<file path="src/rtl/lcd_frame_scheduler_if.sv">
// Scheduler-side bundle: pixel-writer handshake, framebuffer read port and
// renderer swap handshake.
interface lcd_frame_scheduler_if #(
    parameter int ADDR_W = 18
) ();
    // Handshake: data_valid stays high for the whole frame; a pixel moves only
    // on a rising edge where data_valid & data_req, and the next pixel appears
    // on rgb after that same edge. swap_req is a level held until swap_ack.
    logic              data_req;
    logic              data_valid;
    logic [23:0]       rgb;
    logic              rd_en;
    logic [ADDR_W-1:0] rd_addr;
    logic [23:0]       rd_data;
    logic              swap_req;
    logic              swap_ack;
    logic              front_sel;
    logic              frame_done;

    modport master (
        input  data_req, rd_data, swap_req,
        output data_valid, rgb, rd_en, rd_addr, swap_ack, front_sel, frame_done
    );

    modport slave (
        output data_req, rd_data, swap_req,
        input  data_valid, rgb, rd_en, rd_addr, swap_ack, front_sel, frame_done
    );
endinterface

</file>
<file path="src/rtl/lcd_frame_scheduler.sv">
// Frame sequencer and double-buffer arbiter: streams the front framebuffer to
// the LCD pixel writer and swaps buffers only between frames.
module lcd_frame_scheduler #(
    parameter int                HOR_PIX    = 480,
    parameter int                VER_PIX    = 272,
    parameter int                ADDR_W     = 18,
    parameter logic [ADDR_W-1:0] BUF_B_BASE = 18'd131072
) (
    input  logic                 clk_12mhz,
    input  logic                 rst,
    input  logic                 enable,
    output logic                 busy,
    output logic [1:0]           dbg_state,
    lcd_frame_scheduler_if.master bus
);
    localparam int          NPIX     = HOR_PIX * VER_PIX;
    localparam logic [17:0] LAST_IDX = 18'(NPIX - 1);

    typedef enum logic [1:0] {
        IDLE   = 2'd0,
        PRIME  = 2'd1,
        STREAM = 2'd2,
        SWAP   = 2'd3
    } state_t;

    state_t            state;
    state_t            state_next;
    logic [17:0]       idx;
    logic              consume;
    logic              last_pix;
    logic [ADDR_W-1:0] base;
    logic [ADDR_W-1:0] swap_base;

    assign consume   = bus.data_valid & bus.data_req;
    assign last_pix  = (idx == LAST_IDX);
    assign base      = bus.front_sel ? BUF_B_BASE : '0;
    // Base the next PRIME will read, accounting for a swap applied in SWAP.
    assign swap_base = (bus.front_sel ^ bus.swap_req) ? BUF_B_BASE : '0;
    assign bus.rgb   = bus.rd_data;
    assign busy      = (state != IDLE);
    assign dbg_state = state;

    always_comb begin
        state_next = state;
        bus.rd_en  = 1'b0;
        case (state)
            IDLE: begin
                if (enable) state_next = PRIME;
            end
            PRIME: begin
                bus.rd_en  = 1'b1;
                state_next = STREAM;
            end
            STREAM: begin
                bus.rd_en = consume & ~last_pix;
                if (consume && last_pix) state_next = SWAP;
            end
            SWAP: begin
                state_next = enable ? PRIME : IDLE;
            end
            default: state_next = IDLE;
        endcase
    end

    always_ff @(posedge clk_12mhz or negedge rst) begin
        if (!rst) begin
            state          <= IDLE;
            idx            <= '0;
            bus.rd_addr    <= '0;
            bus.data_valid <= 1'b0;
            bus.front_sel  <= 1'b0;
            bus.swap_ack   <= 1'b0;
            bus.frame_done <= 1'b0;
        end else begin
            state          <= state_next;
            bus.swap_ack   <= 1'b0;
            bus.frame_done <= 1'b0;
            case (state)
                IDLE: bus.rd_addr <= base;
                PRIME: begin
                    bus.rd_addr    <= bus.rd_addr + ADDR_W'(1);
                    idx            <= '0;
                    bus.data_valid <= 1'b1;
                end
                STREAM: begin
                    if (consume) begin
                        if (last_pix) begin
                            bus.data_valid <= 1'b0;
                            bus.frame_done <= 1'b1;
                        end else begin
                            idx         <= idx + 18'd1;
                            bus.rd_addr <= bus.rd_addr + ADDR_W'(1);
                        end
                    end
                end
                SWAP: begin
                    bus.rd_addr <= swap_base;
                    if (bus.swap_req) begin
                        bus.front_sel <= ~bus.front_sel;
                        bus.swap_ack  <= 1'b1;
                    end
                end
                default: ;
            endcase
        end
    end
endmodule

</file>
<file path="src/flat_wrapper.sv">
// flat-port wrapper written by rule: the top's interface ports become plain ports
module lcd_frame_scheduler_flat 
#(
    parameter int                HOR_PIX    = 480,
    parameter int                VER_PIX    = 272,
    parameter int                ADDR_W     = 18,
    parameter logic [ADDR_W-1:0] BUF_B_BASE = 18'd131072
)
  (clk_12mhz, rst, enable, busy, dbg_state, bus_data_req, bus_rd_data, bus_swap_req, bus_data_valid, bus_rgb, bus_rd_en, bus_rd_addr, bus_swap_ack, bus_front_sel, bus_frame_done);
  lcd_frame_scheduler_if #(.ADDR_W(ADDR_W)) bus_i ();
  input  logic clk_12mhz;
  input  logic rst;
  input  logic enable;
  output logic busy;
  output logic [1:0] dbg_state;
  input wire logic [$bits(bus_i.data_req)-1:0] bus_data_req;
  input wire logic [$bits(bus_i.rd_data)-1:0] bus_rd_data;
  input wire logic [$bits(bus_i.swap_req)-1:0] bus_swap_req;
  output wire logic [$bits(bus_i.data_valid)-1:0] bus_data_valid;
  output wire logic [$bits(bus_i.rgb)-1:0] bus_rgb;
  output wire logic [$bits(bus_i.rd_en)-1:0] bus_rd_en;
  output wire logic [$bits(bus_i.rd_addr)-1:0] bus_rd_addr;
  output wire logic [$bits(bus_i.swap_ack)-1:0] bus_swap_ack;
  output wire logic [$bits(bus_i.front_sel)-1:0] bus_front_sel;
  output wire logic [$bits(bus_i.frame_done)-1:0] bus_frame_done;
  assign bus_i.data_req = bus_data_req;
  assign bus_i.rd_data = bus_rd_data;
  assign bus_i.swap_req = bus_swap_req;
  assign bus_data_valid = bus_i.data_valid;
  assign bus_rgb = bus_i.rgb;
  assign bus_rd_en = bus_i.rd_en;
  assign bus_rd_addr = bus_i.rd_addr;
  assign bus_swap_ack = bus_i.swap_ack;
  assign bus_front_sel = bus_i.front_sel;
  assign bus_frame_done = bus_i.frame_done;
  lcd_frame_scheduler #(.HOR_PIX(HOR_PIX), .VER_PIX(VER_PIX), .ADDR_W(ADDR_W), .BUF_B_BASE(BUF_B_BASE)) u_core (.clk_12mhz(clk_12mhz), .rst(rst), .enable(enable), .busy(busy), .dbg_state(dbg_state), .bus(bus_i));
endmodule
</file>
<file path="config.mk">
export PLATFORM = ihp-sg13g2
export DESIGN_NAME = lcd_frame_scheduler_flat
export DESIGN_NICKNAME = d
export VERILOG_FILES = /design/src/rtl/lcd_frame_scheduler_if.sv /design/src/rtl/lcd_frame_scheduler.sv /design/src/flat_wrapper.sv
export SDC_FILE = /design/constraint.sdc
export NUM_CORES = 1
export LEC_CHECK = 0
export ABC_AREA = 1
export BUFFER_PORTS_ARGS = -buffer_cell sg13g2_buf_2
export CELL_PAD_IN_SITES_DETAIL_PLACEMENT = 1
export CELL_PAD_IN_SITES_GLOBAL_PLACEMENT = 1
export CORE_AREA = 18 18 104 140
export DETAILED_ROUTE_END_ITERATION = 16
export DIE_AREA = 0 0 122 158
export PLACE_DENSITY = 0.79
export SETUP_SLACK_MARGIN = 0.1
export SKIP_LAST_GASP = 1
export SLEW_MARGIN = 20
export SYNTH_ARGS = -nofsm -noshare
export SYNTH_HDL_FRONTEND = slang
export SYNTH_SLANG_ARGS = --single-unit
</file>
<file path="constraint.sdc">
create_clock -name clk_12mhz -period 2.2 [get_ports clk_12mhz]
set_input_delay 0.33 -clock clk_12mhz [delete_from_list [all_inputs] [get_ports clk_12mhz]]
set_output_delay 0.33 -clock clk_12mhz [all_outputs]
set_load 0.02 [all_outputs]
</file>
== Word level (Yosys, flattened, before mapping) ==
Cells that the tools add are included.

* $mul: 0
* Shift-type cells: 0
* Magnitude comparators: 0
* Eq/ne operators: 9
* Reductions and logical operators: 9
* Bitwise gates (word level): 5
* Divide/modulo/power cells: 0
* Mux-type cells: 21
* Add/subtract/negate cells: 2

{| class="wikitable"
|+ Operator list
! operator !! count
|-
| two-way mux 18 bit || 6
|-
| one-hot mux 18 bit (4 select lines) || 1
|-
| adder 18 x 1 -> 18 bit, second input constant || 2
|-
| one-hot mux 18 bit (2 select lines) || 1
|-
| == test 18 x 17 -> 1 bit, second input constant || 1
|-
| two-way mux 1 bit || 8
|-
| one-hot mux 2 bit (4 select lines) || 1
|-
| inequality test 2 x 1 -> 1 bit, second input constant || 3
|-
| AND reduction 2 bit || 3
|-
| AND reduction 3 bit || 2
|-
| == test 2 bit, second input constant || 2
|-
| two-way mux 2 bit || 2
|-
| inequality test 2 bit, second input constant || 2
|-
| one-hot mux 1 bit (2 select lines) || 2
|-
| nonzero test 2 bit || 2
|-
| AND 1 bit || 2
|-
| == test 2 x 1 -> 1 bit, second input constant || 1
|-
| logical NOT 2 bit || 1
|-
| inverter 1 bit || 2
|-
| logical AND 1 bit || 1
|-
| XOR 1 bit || 1
|}

* ROM bits: 0
* Memories kept: 0
* Input port bits: 29
* Word-level logic and storage cells: 53
* Output and inout bits: 50
* Bits in registers: 42
* RAM bits: 0
* Latch bits: 0

== Longest topological paths before layout ==
Gate-level depths: netlist of the first run.

* Word-level depth: 4
* Gate-level depth with buffers: 13

== Worst setup path after synthesis of the first run ==
No wires, ideal clock.

* Path type: register to register
* Start point: reg, netlist name u_core.bus.rd_addr[0]
* End point: reg, netlist name u_core.bus.rd_addr[17]
* Data arrival time: 1.555 ns
* Required time: 2.081 ns
* Stages on the path, launching flop included: 11
* Setup slack: 0.526 ns
* Clock period less this slack: 1.674 ns
* Cell sequence: dfrbpq_1 nand3_1 nor3_2 nand4_1 nor3_2 nand4_1 nor3_2 nand3_1 nand2_1 nand3_1 nand2_1

* Cells in the longest elaborated chain, start to end: 4

{| class="wikitable"
|+ RTL lines
! element !! line !! text
|-
| adder 18 x 1 -> 18 bit * || lcd_frame_scheduler.sv:81, lcd_frame_scheduler.sv:92 ||
|-
| two-way mux 18 bit || lcd_frame_scheduler.sv:87 || <nowiki>if (last_pix) begin</nowiki>
|-
| two-way mux 18 bit || lcd_frame_scheduler.sv:86 || <nowiki>if (consume) begin</nowiki>
|-
| one-hot mux 18 bit (4 select lines) * || lcd_frame_scheduler.sv:78 || <nowiki>case (state)</nowiki>
|}

Mark *: on every way between the ends. The rest lies on a longest branch, timed or not. The select of a mux whose other input is x is not followed.
A chain may end at the register's enable or synchronous reset.

== Final worst setup path of the first run ==
* Start point: reg u_core.idx[0]
* End point: out bus_rd_en

* Cells in the longest elaborated chain, start to end: 4

{| class="wikitable"
|+ RTL lines
! element !! line !! text
|-
| start, declared || lcd_frame_scheduler.sv:28 || <nowiki>logic [17:0] idx;</nowiki>
|-
| start signal, assigned || lcd_frame_scheduler.sv:91 || <nowiki>idx <= idx + 18'd1;</nowiki>
|-
| == test 18 x 17 -> 1 bit || lcd_frame_scheduler.sv:35 || <nowiki>assign last_pix = (idx == LAST_IDX);</nowiki>
|-
| inverter 1 bit || lcd_frame_scheduler.sv:55 || <nowiki>bus.rd_en = consume & ~last_pix;</nowiki>
|-
| AND 1 bit || lcd_frame_scheduler.sv:55 ||
|-
| one-hot mux 1 bit (2 select lines) || lcd_frame_scheduler.sv:46 || <nowiki>case (state)</nowiki>
|-
| end, declared || flat_wrapper.sv:21 || <nowiki>output wire logic [$bits(bus_i.rd_en)-1:0] bus_rd_en;</nowiki>
|}

Every way passes these cells.

==> summary.md, run 1 <==
| Metric | Value |
|---|---|
| Status | finished clean |
| Metal4 usage | 0.04872% |
| Reg clk slew, reported paths | 0.05 ns |
| Area delta synth->final | 10.21% |
| CTS tree | built |
| Cts bufs inserted | 9 |
| Worst hold slack | 0.2826 ns |
| Worst-Skew Late Latency | 0.23 ns |
| Synth Register Bits | 42 |
| Post_cts resized | 0 |
| Distinct cells, synth | 22 |
| Grt peak-use layer | Metal2 |
| Clock tree buffer depth | 2 |
| Initial DRC count | 95 |
| WS Path Type | reg2out |
| Power Density | 464.0 nW/um^2 |
| Die H | 158 um |
| Multiplexer share of the synthesized area | 0% |
| Nets | 326 |
| Antenna diodes | 0 |
| Grt Metal2 use | 14.47% |
| Worst Setup SP | u_core.idx[0]$_DFFE_PN0P_ |
| Relative slew margins | 90.77% |
| Gr ovfl total | 0 |
| Fmax | 527.8 MHz |
| Final Max Slew Viols | 0 |
| Synth Warn # | 1 |
| Worst Path Required | 1.87 ns |
| Final WS setup | 0.3054 ns |
| IO Count | 79 |
| Simple-gate share of the synthesized area | 25.56% |
| Slew @ Worst Pin | 0.2313 ns |
| Hold path depth | 2 |
| Design area | 4271 sq um |
| Max-fanout violation count | 0 |
| All-layer global routing usage | 5.484% |
| Detail Placement HPWL | 5485 um |
| Number of global-route vias before repair | 1893 |
| Crit path time final | 1.895 ns |
| Largest family of logic cells by synthesized area | simple AND/OR/NAND/NOR gates |
| Antenna violations before repair | 0 |
| DR vias/cell | 5.854 |
| Antenna-violating nets left | 0 |
| Maxcap violations | 0 |
| Routability Congestion | 0.4532 |
| First-pass GRT wire length | 11670 um |
| FF-to-FF path depth | 13 |
| Pwr Total | 1.982 mW |
| Yosys top cell by area | dfrbpq_1 |
| N_taps | 0 |
| Placed instance count | 279 |
| Top cell type's share of synthesized area | 53.09% |
| Drt pass-1 iters | 4 |
| Top cells by area, synth | dfrbpq_1 (53%), o21ai_1 (5.9%), nor2_1 (5.2%) |
| Setup TNS | 0 ns |
| Syn nets | 291 |
| Clk root buf | buf_4 |
| Drt wl/cell | 23.77 um |
| CP max FO | 6 |
| Tcrit/Tclk final | 86.12% |
| Post-CTS Setup Repair Bufs | 0 |
| CTS sink count | 42 |
| Reg2reg start | u_core.bus.rd_addr[0]$_DFFE_PN0P_ |
| R2R setup slack | 0.35 ns |
| CP Capture Type | output port |
| Worst vdd ir | 4161 uV |
| Hold buffers post-CTS | 0 |
| GRT Metal3 Usage | 8.109% |
| Post-placement cell area | 4046 sq um |
| Die Wd | 122 um |
| Number of port buffers | 30 |
| Share of layout cells above drive strength 1 | 15.28% |
| Fin. Hold Viols | 0 |
| CP Launch Type | flip-flop |
| Initial core utilization | 37.50% |
| Core ar. | 10330 sq um |
| WL final | 7155 um |
| XOR/XNOR Fraction of Synth Area | 1.873% |
| Rows | 32 |
| Sequential fraction of the synthesis area | 53.09% |
| Via count | 1762 |
| # DRC | 0 |
| Syn Std Cell Area | 3876 sq um |
| Hold_sp | enable |
| Final setup viols | 0 |
| Final core utilization | 41.33% |
| Die Footprint | 19280 sq um |
| Worst path arrival time | 1.56 ns |
| Pre-CTS WS | 0.1630 ns |
| Syn_area_per_cell | 14.79 sq um |
| Compound-cell area share of the yosys netlist | 9.129% |
| Clock skew | 0.005394 ns |
| Largest net degree at the start of global routing | 9 |
| CTS H-Tree Depth | 3 |
| Non-Filler Instances | 301 |
| Static Leak | 366.8 nW |
| Post-Syn Instances | 262 |
| Hold crit path type | in2reg |
| Unrepaired setup endpoints after global routing | no |
-- kinds of logic (layout without fill, tap and decap cells) --
logic type | Yosys count | count (layout)
AOI/OAI and AO/OA | 38 | 38
xor gates and xnor gates | 5 | 5
buffers and inverters | 63 | 102
DFF | 42 | 42
and+or+nand+nor | 114 | 114
-- registers in the layout (all words and copies together), names as in the netlist --
name,count
u_core.bus.data_valid,1
u_core.dbg_state,2
u_core.idx,18
u_core.bus.front_sel,1
u_core.bus.frame_done,1
u_core.bus.swap_ack,1
u_core.bus.rd_addr,18
-- cell type report --
cell class                 count  area (sq um)
inverter                      35         190.5
multi-input combinational    157          1417
clock inverter                 6         32.66
clock buffer                   9         130.6
fill                         742          6064
timing repair buffer          52         442.7
sequential                    42          2058
-- cell usage in the layout, fill, tap and decap left out, types with 2 or more instances in the layout --
master / n
a21oi_1: 11
and3_1: 3
buf_1: 19
buf_2: 32
buf_4: 10
dfrbpq_1: 42
inv_1: 41
nand2_1: 26
nand2b_1: 3
nand3_1: 20
nand3b_1: 2
nand4_1: 5
nor2_1: 28
nor2b_1: 7
nor3_1: 13
nor3_2: 3
nor4_1: 2
o21ai_1: 25
xnor2_1: 5
-- path summary, 6_finish.rpt --
path | end
max | bus_rd_en
min in group asynchronous | u_core.bus.data_valid$_DFFE_PN0P_
min | u_core.dbg_state[0]$_DFFE_PN0P_
min reg2reg | u_core.idx[12]$_DFFE_PN0P_
max in group asynchronous | u_core.bus.rd_addr[4]$_DFFE_PN0P_
max reg2reg | u_core.bus.rd_addr[17]$_DFFE_PN0P_
-- routing by layer --
layer / up-vias / wire length (um) / part of all wire (%)
Metal3: 21 / 2871 / 40
Metal4: 0 / 97 / 1.4
Metal5: - / 0 / 0
Metal1: 946 / - / -
Metal2: 795 / 4185 / 58
-- Yosys cell counts --
cell type / number
a21o_1: 1
a21oi_1: 11
a221oi_1: 1
and2_1: 1
and3_1: 3
buf_1: 27
buf_4: 1
dfrbpq_1: 42
inv_1: 35
nand2_1: 26
nand2_2: 1
nand2b_1: 3
nand3_1: 20
nand3b_1: 2
nand4_1: 5
nor2_1: 28
nor2b_1: 7
nor3_1: 13
nor3_2: 3
nor4_1: 2
o21ai_1: 25
xnor2_1: 5
-- where the power goes --
group	switching (mW)	internal, mW
sequential	0.0457	1.15
combinational	0.293	0.149
clock	0.183	0.159
-- worst max-delay path: stages (launching register included) --
cell,delay (ns)
dfrbpq_1,0.19
nand3_1,0.10
nor2b_1,0.09
nand2_1,0.08
nor2b_1,0.14
nand4_1,0.16
nand3_1,0.13
nand2_1,0.12
nand2_2,0.07
inv_1,0.11
buf_2,0.13
(Power assumes the default switching activity.)
==> run 2: changes to the inputs <==
--- a/config.mk
+++ b/config.mk
@@ -12,7 +12,7 @@
 export CORE_AREA = 18 18 104 140
 export DETAILED_ROUTE_END_ITERATION = 16
 export DIE_AREA = 0 0 122 158
-export PLACE_DENSITY = 0.79
+export PLACE_DENSITY = 0.89
 export SETUP_SLACK_MARGIN = 0.1
 export SKIP_LAST_GASP = 1
 export SLEW_MARGIN = 20
==> run 2 against run 1 <==
Against the previous run: critical path depth up 1; via count is 0.28% lower; combinational power about the same; worst hold slack better by 0.0039 ns; total power hardly changed; register-to-register slack lost 0.08 ns; highest routed layer is now Metal5.
==> summary.md, run 2 (same netlist as run 1, synthesis figures left out) <==
| Metric | Value |
|---|---|
| Status | finished clean (unchanged) |
| Uppermost layer routed | Metal5 (was Metal4) |
| Commonest cells after routing, fill and taps aside | dfrbpq_1 (42), inv_1 (41), buf_2 (31) (was dfrbpq_1 (42), inv_1 (41), buf_2 (32)) |
| Clock skew | 0.005912 ns (was 0.005394 ns) |
| N_taps | 0 (unchanged) |
| Maxcap violations | 0 (unchanged) |
| Die Wd | 122 um (unchanged) |
| Nets | 321 (was 326) |
| Max-fanout violation count | 0 (unchanged) |
| Hold crit path type | in2reg (unchanged) |
| CTS tree | built (unchanged) |
| Fillers | 772 (was 742) |
| Die H | 158 um (unchanged) |
| Static Leak | 362.3 nW (was 366.8 nW) |
| Routability Congestion | 0.4536 (was 0.4532) |
| Initial core utilization | 37.50% (unchanged) |
| CTS sink count | 42 (unchanged) |
| Crit path time final | 1.925 ns (was 1.895 ns) |
| Worst vdd ir | 1874 uV (was 4161 uV) |
| Final WS setup | 0.2748 ns (was 0.3054 ns) |
| DRT Metal2 WL | 4349 um (was 4185 um) |
| WL Metal4 | 226 um (was 97 um) |
| Worst-Skew Late Latency | 0.23 ns (about the same) |
| Routed wl Metal3 | 2798 um (was 2871 um) |
| Rows | 32 (unchanged) |
| Drt pass-1 iters | 5 (was 4) |
| # DRC | 0 (unchanged) |
| Worst Path Required | 2.31 ns (was 1.87 ns) |
| Pre-CTS WS | 0.2801 ns (was 0.1630 ns) |
| Hold_sp | enable (unchanged) |
| Commonest non-fill, non-tap cell in the layout | dfrbpq_1 (unchanged) |
| Hold path depth | 2 (unchanged) |
| Share of layout cells above drive strength 1 | 15.54% (was 15.28%) |
| Number of port buffers | 30 (unchanged) |
| Clock tree buffer depth | 2 (unchanged) |
| First-pass GRT wire length | 11800 um (was 11670 um) |
| All-layer global routing usage | 5.656% (was 5.484%) |
| WHS Endpoint | u_core.dbg_state[0]$_DFFE_PN0P_ (unchanged) |
| Number of global-route vias before repair | 1830 (was 1893) |
| Final setup viols | 0 (unchanged) |
| Antenna-violating nets left | 0 (unchanged) |
| Area delta synth->final | 9.316% (was 10.21%) |
| Setup TNS | 0 ns (unchanged) |
| Largest net degree at the start of global routing | 9 (unchanged) |
| Relative slew margins | 88.00% (was 90.77%) |
| Drt wl/cell | 24.94 um (was 23.77 um) |
| CTS H-Tree Depth | 3 (unchanged) |
| Reg2reg start | u_core.bus.rd_addr[0]$_DFFE_PN0P_ (unchanged) |
| CP peak stage delay | 0.26 ns (was 0.19 ns) |
| Fin. Hold Viols | 0 (unchanged) |
| FF-to-FF path depth | 11 (was 13) |
| RR Endpoint | u_core.bus.rd_addr[17]$_DFFE_PN0P_ (unchanged) |
| Unrepaired setup endpoints after global routing | no (unchanged) |
| IO Count | 79 (unchanged) |
| Detail Placement HPWL | 5815 um (was 5485 um) |
| Slowest stage cell, crit path | nand4_1 (was dfrbpq_1) |
| WL final | 7383 um (was 7155 um) |
| DR vias/cell | 5.936 (was 5.854) |
| Via count | 1757 (was 1762) |
| CP Launch Type | flip-flop (unchanged) |
| Antenna violations before repair | 0 (unchanged) |
| Hold buffers post-CTS | 0 (unchanged) |
| CP Capture Type | flip-flop (was output port) |
| Worst path arrival time | 2.04 ns (was 1.56 ns) |
| Fmax | 519.4 MHz (was 527.8 MHz) |
| Reg clk slew, reported paths | 0.05 ns (about the same) |
| Antenna diodes | 0 (unchanged) |
| Core ar. | 10330 sq um (unchanged) |
| Initial DRC count | 132 (was 95) |
| CP max FO | 6 (unchanged) |
| Final Max Slew Viols | 0 (unchanged) |
| Clk root buf | buf_4 (unchanged) |
| Worst-path cell chain | nand3_1 > nor3_2 > nand4_1 > buf_4 > nor3_2 > nand4_1 > nor3_2 > nand3_1 > nand2_1 > nand3_1 > nand2_1 (was nand3_1 > nor2b_1 > nand2_1 > nor2b_1 > nand4_1 > nand3_1 > nand2_1 > nand2_2 > inv_1 > buf_2) |
| Gr ovfl total | 0 (unchanged) |
| R2R setup slack | 0.27 ns (was 0.35 ns) |
| Slew @ Worst Pin | 0.3008 ns (was 0.2313 ns) |
| Tcrit/Tclk final | 87.51% (was 86.12%) |
| Power Density | 468.2 nW/um^2 (was 464.0 nW/um^2) |
| WS Path Type | reg2reg (was reg2out) |
| Cts bufs inserted | 9 (unchanged) |
| Die Footprint | 19280 sq um (unchanged) |
[run 2: cell count changes in the layout (fill, tap and decap cells not counted)]
cell     change
buf_1        -4
buf_2        -1
nor2b_2      +1
nor2b_1      -1
[run 2: power breakdown]
group / switching, mW / internal (mW) / total (mW)
logic: 0.299 / 0.145 / 0.444
clock network: 0.180 / 0.159 / 0.339
registers: 0.0483 / 1.15 / 1.20
[run 2: worst max-delay path by stage]
stage,start,end,slack (ns),cells after the start
after floorplan,u_core.bus.rd_addr[0]$_DFFE_PN0P_,u_core.bus.rd_addr[17]$_DFFE_PN0P_,0.53,10
after global placement,u_core.bus.rd_addr[1]$_DFFE_PN0P_,u_core.bus.rd_addr[17]$_DFFE_PN0P_,0.41,10
after detailed placement,u_core.bus.rd_addr[1]$_DFFE_PN0P_,u_core.bus.rd_addr[16]$_DFFE_PN0P_,0.28,10
after CTS,u_core.idx[0]$_DFFE_PN0P_,bus_rd_en,0.23,10
after global routing,u_core.bus.rd_addr[0]$_DFFE_PN0P_,u_core.bus.rd_addr[17]$_DFFE_PN0P_,0.06,11
final,u_core.bus.rd_addr[0]$_DFFE_PN0P_,u_core.bus.rd_addr[17]$_DFFE_PN0P_,0.27,11
[run 2: per-stage QoR]
stage	cell area, sq um	std cells	utilization [%]	hold WS (ns)	power (mW)
6_report	4237	296	40.99	0.2864	1.984
5_1_grt	4237	296	40.99	0.2496	2.095
4_1_cts	4204	293	40.68	0.2722	2.006
3_5_place_dp	4041	278	39.10	0.2896	1.664
3_3_place_gp	4041	278	39.10	0.2913	1.644
2_1_floorplan	3876	262	-	0.2716	1.503
[run 2: area by class of cell]
| class | instances | area [sq um] | area share [%] |
|---|---|---|---|
| sequential | 42 | 2058 | 48.57 |
| multi-input combinational | 157 | 1421 | 33.53 |
| timing repair buffer | 47 | 404.6 | 9.550 |
| inverter | 35 | 190.5 | 4.497 |
| clock buffer | 9 | 130.6 | 3.084 |
| clock inverter | 6 | 32.66 | 0.7709 |
[run 2: repair_timing]
action / CTS / global route
endpoints found under the hold margin: 0 / 0
setup endpoints to repair: 0 / 4
setup buffers: 0 / 3
resized for setup: 0 / 1
[run 2: per-layer routing]
layer	up-vias	GRT usage, %
Metal5	-	0
Metal4	2	0.1462
Metal3	42	7.401
Metal2	782	16.05
Metal1	931	-
[run 2: critical path, delay by kind of cell, from the launching register on]
| family | cells | cell delay, ns |
|---|---|---|
| buffers and inverters | 1 | 0.12 |
| AND/OR/NAND/NOR | 10 | 1.45 |
| flip-flops | 1 | 0.25 |
